File: config.mk
export PLATFORM = ihp-sg13g2
export DESIGN_NAME = dec_seq_flat
export DESIGN_NICKNAME = d
export VERILOG_FILES = /design/src/rtl/dec_seq_pkg.sv /design/src/rtl/dec_seq_if.sv /design/src/rtl/dec_seq_lr.sv /design/src/rtl/dec_seq.sv /design/src/flat_wrapper.sv
export SDC_FILE = /design/constraint.sdc
export NUM_CORES = 1
export LEC_CHECK = 0
export ABC_AREA = 1
export BUFFER_PORTS_ARGS = -buffer_cell sg13g2_buf_2
export CORE_AREA = 22 22 107 110
export DETAILED_ROUTE_END_ITERATION = 16
export DIE_AREA = 0 0 129 132
export MAX_ROUTING_LAYER = Metal4
export PLACE_DENSITY = 0.54
export SLEW_MARGIN = 20
export SYNTH_ARGS = -nofsm -noshare
export SYNTH_HDL_FRONTEND = slang
export SYNTH_SLANG_ARGS = --single-unit
File: constraint.sdc
create_clock -name clk -period 1.2 [get_ports clk]
set_input_delay 0.24 -clock clk [delete_from_list [all_inputs] [get_ports clk]]
set_output_delay 0.24 -clock clk [all_outputs]
set_load 0.005 [all_outputs]
File: src/rtl/dec_seq_pkg.sv
// Shared types and constants for the sequenced shifter.
package dec_seq_pkg;

    // FSM encoding; the unused code 2'd3 falls back to IDLE.
    typedef enum logic [1:0] {
        IDLE  = 2'd0,
        SHIFT = 2'd1,
        DONE  = 2'd2
    } state_t;

    // Shift direction as seen by dec_LR.
    localparam logic LEFT  = 1'b0;
    localparam logic RIGHT = 1'b1;

    // Width needed for the distance/counter fields so that the value WAY fits.
    function automatic int cnt_width(input int way);
        return $clog2(way) + 1;
    endfunction

endpackage

File: src/rtl/dec_seq_if.sv
// Controller-side bundle for dec_seq: request fields plus status/result.
interface dec_seq_if
    import dec_seq_pkg::*;
#(
    parameter int WAY   = 8,
    parameter int CNT_W = cnt_width(WAY)
);
    logic             start;
    logic [WAY-1:0]   a;
    logic             lr;
    logic [CNT_W-1:0] n;
    logic [WAY-1:0]   s;
    logic             busy;
    logic             done;

    modport master (
        output start, a, lr, n,
        input  s, busy, done
    );

    modport slave (
        input  start, a, lr, n,
        output s, busy, done
    );
endinterface

File: src/rtl/dec_seq_lr.sv
// Single-position zero-fill shifter: lr=0 shifts toward MSB, lr=1 toward LSB.
module dec_LR #(
    parameter int WAY = 8
) (
    input  logic [WAY-1:0] a,
    input  logic           lr,
    output logic [WAY-1:0] s
);
    assign s = lr ? (a >> 1) : (a << 1);
endmodule

File: src/rtl/dec_seq.sv
// Multi-cycle shifter: moves a captured word one position per clock until the
// requested (clamped) distance is exhausted, then pulses done for one cycle.
module dec_seq
    import dec_seq_pkg::*;
#(
    parameter int WAY   = 8,
    parameter int CNT_W = cnt_width(WAY)
) (
    input  logic      clk,
    input  logic      reset,
    dec_seq_if.slave  bus
);
    localparam logic [CNT_W-1:0] WAY_C = CNT_W'(WAY);

    state_t           state;
    logic [WAY-1:0]   s_q;
    logic [WAY-1:0]   s_step;
    logic [CNT_W-1:0] cnt;
    logic [CNT_W-1:0] k;
    logic             dir;
    logic             busy_q;
    logic             done_q;

    // Distances beyond the word width all produce zero, so cap at WAY steps.
    assign k = (bus.n > WAY_C) ? WAY_C : bus.n;

    dec_LR #(.WAY(WAY)) u_step (
        .a  (s_q),
        .lr (dir),
        .s  (s_step)
    );

    // Sequencer: capture on start, step once per cycle, flag completion.
    always_ff @(posedge clk) begin
        if (reset) begin
            state  <= IDLE;
            s_q    <= '0;
            cnt    <= '0;
            dir    <= LEFT;
            busy_q <= 1'b0;
            done_q <= 1'b0;
        end else begin
            case (state)
                IDLE: begin
                    if (bus.start) begin
                        s_q <= bus.a;
                        dir <= bus.lr;
                        cnt <= k;
                        if (k != '0) begin
                            state  <= SHIFT;
                            busy_q <= 1'b1;
                        end else begin
                            state  <= DONE;
                            done_q <= 1'b1;
                        end
                    end
                end
                SHIFT: begin
                    s_q <= s_step;
                    cnt <= cnt - 1'b1;
                    // cnt can never be zero here; treat it as the last step anyway.
                    if (cnt <= CNT_W'(1)) begin
                        state  <= DONE;
                        busy_q <= 1'b0;
                        done_q <= 1'b1;
                    end
                end
                DONE: begin
                    state  <= IDLE;
                    done_q <= 1'b0;
                end
                default: begin
                    state  <= IDLE;
                    busy_q <= 1'b0;
                    done_q <= 1'b0;
                end
            endcase
        end
    end

    assign bus.s    = s_q;
    assign bus.busy = busy_q;
    assign bus.done = done_q;
endmodule

File: src/flat_wrapper.sv
// flat-port wrapper written by rule: the top's interface ports become plain ports
module dec_seq_flat import dec_seq_pkg::*;
#(
    parameter int WAY   = 8,
    parameter int CNT_W = cnt_width(WAY)
)
  (clk, reset, bus_start, bus_a, bus_lr, bus_n, bus_s, bus_busy, bus_done);
  dec_seq_if #(.WAY(WAY), .CNT_W(CNT_W)) bus_i ();
  input  logic clk;
  input  logic reset;
  input wire logic [$bits(bus_i.start)-1:0] bus_start;
  input wire logic [$bits(bus_i.a)-1:0] bus_a;
  input wire logic [$bits(bus_i.lr)-1:0] bus_lr;
  input wire logic [$bits(bus_i.n)-1:0] bus_n;
  output wire logic [$bits(bus_i.s)-1:0] bus_s;
  output wire logic [$bits(bus_i.busy)-1:0] bus_busy;
  output wire logic [$bits(bus_i.done)-1:0] bus_done;
  assign bus_i.start = bus_start;
  assign bus_i.a = bus_a;
  assign bus_i.lr = bus_lr;
  assign bus_i.n = bus_n;
  assign bus_s = bus_i.s;
  assign bus_busy = bus_i.busy;
  assign bus_done = bus_i.done;
  dec_seq #(.WAY(WAY), .CNT_W(CNT_W)) u_core (.clk(clk), .reset(reset), .bus(bus_i));
endmodule
==> impl_results.md, run 1 <==
* Routed Wire Length at about 3700 um
* FF-to-FF path depth at 5
* Metal2 Wirelength at roughly 2000 um
* RSZ-0062 raised after global routing: false
* First-pass GRT wire length at 5790 um
* All-layer global routing usage at 0.0439
* Post-CTS setup repair buffer count at 0
* Die Span X at 129 um
* Yosys top cell by area: dfrbpq_1
* Slew Limit Fails at 0
* DIE AREA at ~17000 sq um
* Initial core utilization at 0.240
* Syn Inst Count at 128
* Synth area leaders: dfrbpq_1 47%, a21oi_1 15%, nand2_1 12%
* Sequential element share of the synthesized area at 0.473
* WL per Instance at about 20 um
* Peak supply drop at 6040 uV
* Cell Area, Synth at roughly 1800 sq um
* Clock period minus worst slack at 985 ps
* Final instance area at approximately 2200 sq um
* WL Metal3 at approximately 1600 um
* Vias at 919
* Share of the synthesized area in the top cell type at 0.473
* Vias per cell at approximately 5
* Pin count of the biggest net entering global routing at 9
* Share of cells above drive strength 1 at 0.189
* FF-to-FF Start: u_core.state[0]$_SDFFE_PP0P_
* Initial DRC count at 14
* Port buffer count at 25
* Post-synth cell types at 19
* Slew HR at 0.915
* Hold WS at approximately 190 ps
* Worst EP required at between 1000 and 1500 ps
* FF+latch count, synth at 17
* Clock buffer depth at 2
* DR WL Metal4 at about 24 um
* Number of global-route vias before repair at between 900 and 1000
* Clk root buf: buf_4
* FF-to-FF setup slack at ~210 ps
* Hold Crit Class: in2reg
* Rows at 23
* Ports at 26
* Worst-skew pair later-pin latency at about 190 ps
* Yosys warnings at 1
* Status: finished clean
* Cts hold-fix bufs at 0
* Tcrit/Tclk final at 0.821
* Cts bufs inserted at 5
* TAP cells at 0
* FMAX at about 1.0 GHz
* RD Place Congestion at approximately 0.6
* Util after Layout at 0.299
* Mean Syn Cell Area at 13.8 sq um
* Setup WS pre-CTS at between 150 and 200 ps
* Clock skew at approximately 4.5 ps
* Core area at ~7300 sq um
* CTS clk-pin slew, worst paths at 40 ps
* Pre-Repair DR Iteration Count at 4
* Post-synth top cells: 29 x a21oi_1, 29 x nand2_1, 17 x dfrbpq_1, 14 x o21ai_1, 9 x inv_1
* Pwr Total at around 1.6 mW
* Measured slew at the worst slew-check pin at approximately 210 ps
* Worst Path Max Fanout at 8
* Final nets at roughly 200
* Die height at 132 um
* End of the critical path: u_core.bus.s[4]$_SDFFE_PP0P_
* Total grt overflow at 0
* Top FF cell, synth: dfrbpq_1
* Max Cap Viol at 0
* CTS tree: done
* Final Hold Viols at 0
* Number of antenna diodes at 0
* Residual DRC at 0
* Post-DP HPWL at approximately 3000 um
* Critical path type: reg2reg
* Launch point of the worst path: u_core.state[0]$_SDFFE_PP0P_
* Leak at roughly 320 nW
* Crit. End Element: flop
* CP Data Arrival Time at 1050 ps
* Initial antenna violation count at 0
* DP Cell Count at ~170
* Area after DPL at approximately 2100 sq um
* Pwr dens at 749 nW/um^2
* Post-route ant nets at 0
* Setup TNS at 0 ps
* Final setup fails at 0
* Max-fanout violation count at 0
* Non-Filler Instances at 180
* Startpoint Class: flop
* H-tree depth at 2
* Clock Sinks at 17
* Worst Slack Setup Final at around 210 ps
* Reg2reg end: u_core.bus.s[4]$_SDFFE_PP0P_
* Number of gates given a new drive strength after cts at 0
* Synth-to-layout area growth at 24.8%
-- registers in the layout, summed over array words and instances (netlist names) --
name and flops:
u_core.bus.busy 1, u_core.dir 1, u_core.cnt 4, u_core.bus.s 8
u_core.state 2, u_core.bus.done 1
-- metal layers --
layer,global-route usage,share of wire
Metal5,-,0
Metal4,0,0.0066
Metal3,0.0496,0.44
Metal2,0.0805,0.55
-- cell usage in the layout, fill, tap and decap left out --
master     n
buf_4      5
a21oi_1   29
inv_1     12
nand2_2    1
nor2_2     1
nor2b_1    1
xnor2_1    2
nor2_1     8
and2_1     2
nand2b_1   2
nand2_1   29
inv_2      2
tiehi     17
dfrbpq_1  17
o21ai_1   14
buf_1      7
nand3_1    4
buf_2     25
a22oi_1    2
-- final cells by class --
class,count,area (sq um)
tie,17,123
fill,528,5150
sequential,17,833
clock buffer,5,72.6
multi-input combinational,95,813
clock inverter,3,16.3
inverter,11,63.5
timing repair buffer,32,278
-- power breakdown --
part,switching (mW),total [mW],internal (mW)
Sequential,0.0635,0.972,0.908
Combinational,0.216,0.372,0.156
Clock,0.141,0.302,0.160
-- how the worst min path moves through the flow --
stage                                         to                       start  cells past startpoint
floorplan             u_core.cnt[3]$_SDFFE_PP0P_  u_core.cnt[3]$_SDFFE_PP0P_                      2
global placement      u_core.cnt[3]$_SDFFE_PP0P_  u_core.cnt[3]$_SDFFE_PP0P_                      2
detailed placement    u_core.cnt[3]$_SDFFE_PP0P_  u_core.cnt[3]$_SDFFE_PP0P_                      2
CTS                 u_core.bus.busy$_SDFFE_PP0P_                       reset                      2
global route          u_core.cnt[3]$_SDFFE_PP0P_                       reset                      2
finish              u_core.bus.busy$_SDFFE_PP0P_                       reset                      2
-- worst max-delay path, stage by stage, from the launching register on --
cell and delay [ps]:
dfrbpq_1 220, o21ai_1 220, inv_2 90, buf_1 150
buf_1 110, a21oi_1 70
-- logic make-up (layout without fill, tap and decap cells) --
logic type,Yosys count,count (layout),synth area share
AND/OR/NAND/NOR,48,48,0.211
other,1,17,0.00412
AO/OA/AOI/OAI,45,45,0.234
buffers and inverters,15,51,0.0618
XOR/XNOR,2,2,0.0165
flip-flops,17,17,0.473
No activity file was read; power rests on OpenSTA's default activity.
==> run 2: changes to the inputs <==
Settings changed: PLACE_DENSITY 0.54 to 0.55.
Clock period 1.2 ns to 0.89 ns, I/O delays scaled along.
==> run 2 against run 1 <==
Net effect:
- cell area increased by 4.4%
- worst setup slack got worse by 160 ps
- sequential cell count unchanged
- clock power increased by 39%
- critical path type unchanged
- critical endpoint is now u_core.cnt[0]$_SDFFE_PP0P_
- largest cell class unchanged
- largest power group unchanged
==> impl_results.md, run 2 (synthesis results as in run 1) <==
* Status: finished clean
* Clk root buf: buf_4
* Worst EP required at between 900 and 1000 ps
* Metal2 Wirelength at 2070 um
* Initial antenna violation count at 0
* Slew HR at 0.934
* Worst-skew pair later-pin latency at 190 ps
* WL per Instance at ~20 um
* Rows at 23
* DR WL Metal4 at ~19 um
* Hold WS at 129 ps
* Hold Crit Class: in2reg
* Clock Sinks at 17
* Core area at 7340 sq um
* CP Data Arrival Time at between 900 and 1000 ps
* Die Span X at 129 um
* Post-DP HPWL at about 3000 um
* Number of global-route vias before repair at roughly 960
* CP bufs+invs at 2
* Clock period minus worst slack at between 800 and 900 ps
* Slew Limit Fails at 0
* Crit. End Element: flop
* Final nets at approximately 200
* CTS tree: done
* Vias at just over 900
* CTS clk-pin slew, worst paths at about 40 ps
* Leak at between 300 and 400 nW
* Slowest cell on crit path: dfrbpq_2
* TAP cells at 0
* Post-route ant nets at 0
* Port buffer count at 25
* Final instance area at between 2000 and 2500 sq um
* Routed Wire Length at about 3700 um
* Pwr dens at ~1000 nW/um^2
* FF-to-FF path depth at 5
* Max-fanout violation count at 0
* Share of cells above drive strength 1 at 0.216
* WL Metal3 at 1610 um
* CP top delay family: compound AO/OA/AOI/OAI gates
* Peak supply drop at ~8700 uV
* Initial core utilization at 0.240
* H-tree depth at 2
* Clock skew at 4.32 ps
* Area after DPL at between 2000 and 2500 sq um
* Pin count of the biggest net entering global routing at 9
* Synth-to-layout area growth at 30.3%
* RSZ-0062 raised after global routing: true
* Cell mode on critical path: o21ai_1
* Cts hold-fix bufs at 0
* Startpoint Class: flop
* Final setup fails at 0
* Slowest stage delay, CP at 210 ps
* Cts bufs inserted at 5
* Pre-Repair DR Iteration Count at 4
* FILL cells at 528
* Total grt overflow at 0
* RD Place Congestion at between 0.5 and 0.6
* Ports at 26
* Number of antenna diodes at 0
* First-pass GRT wire length at between 5000 and 6000 um
* Vias per cell at roughly 4.9
* Critical path type: reg2reg
* Tcrit/Tclk final at 0.936
* Max Cap Viol at 0
* Initial DRC count at 36
* Residual DRC at 0
* FMAX at approximately 1.2 GHz
* Worst Path Max Fanout at 7
* WP depth at 5
* Crit-path cells: o21ai_1 > inv_2 > buf_2 > o21ai_1 > a21oi_1
* Most frequent cells in the layout: 29 x nand2_1, 29 x a21oi_1, 29 x buf_2
* Die height at around 130 um
* Measured slew at the worst slew-check pin at about 170 ps
* Max reg flops at 8
* DIE AREA at 17000 sq um
* Clock buffer depth at 2
* Final Hold Viols at 0
* Hold Path Depth at 2
* All-layer global routing usage at 0.0446
[run 2: cell type report]
type                            instances  area, sq um  area share
Sequential cell                        17          835       0.364
Timing Repair Buffer                   42          372       0.162
Clock buffer                            5         72.6      0.0316
Inverter                               11         63.5      0.0277
Clock inverter                          3         16.3     0.00711
Tie cell                               17          123      0.0538
Multi-Input combinational cell         95          813       0.354
[run 2: final timing paths]
| kind | from | endpoint | slack (ps) |
|---|---|---|---|
| hold / removal | reset | u_core.bus.busy$_SDFFE_PP0P_ | 130 |
| setup / recovery | u_core.state[0]$_SDFFE_PP0P_ | u_core.cnt[0]$_SDFFE_PP0P_ | 60 |
| setup reg to reg | u_core.state[0]$_SDFFE_PP0P_ | u_core.cnt[0]$_SDFFE_PP0P_ | 60 |
| hold reg to reg | u_core.cnt[3]$_SDFFE_PP0P_ | u_core.cnt[3]$_SDFFE_PP0P_ | 300 |
[run 2: worst reg2reg max path, stage by stage (launching register included)]
cell      delay (ps)
dfrbpq_2         210
o21ai_1          160
inv_2             90
buf_2            120
o21ai_1          100
a21oi_1           40
[run 2: per-layer routing]
layer / vias to the layer above / global-route usage / part of all wire
Metal1: 543 / - / -
Metal2: 373 / 0.0792 / 0.56
Metal3: 6 / 0.0524 / 0.43
Metal4: 0 / 0 / 0.0051
Metal5: - / - / 0
[run 2: per-stage QoR]
stage          instances  setup slack, ps  TNS, ps  total power, mW   util
2_1_floorplan        144              111        0             1.65      -
3_3_place_gp         175             7.09        0             1.86  0.293
3_5_place_dp         175             1.94        0             1.86  0.293
4_1_cts              184             11.3        0             2.29  0.306
5_1_grt              190            -19.5    -95.7             2.43  0.313
6_report             190             57.1        0             2.29  0.313
[run 2: power breakdown]
group	internal, mW	total [mW]	switching (mW)
registers	1.23	1.30	0.0780
logic	0.260	0.570	0.310
clock network	0.217	0.419	0.202
[run 2: what timing repair did]
item / 4_1_cts / 5_1_grt
cloned: 0 / 0
hold endpoints to repair: 0 / 0
setup buffers: 1 / 6
resized for setup: 0 / 1
endpoints found under the setup margin: 1 / 14
pin swaps: 1 / 1
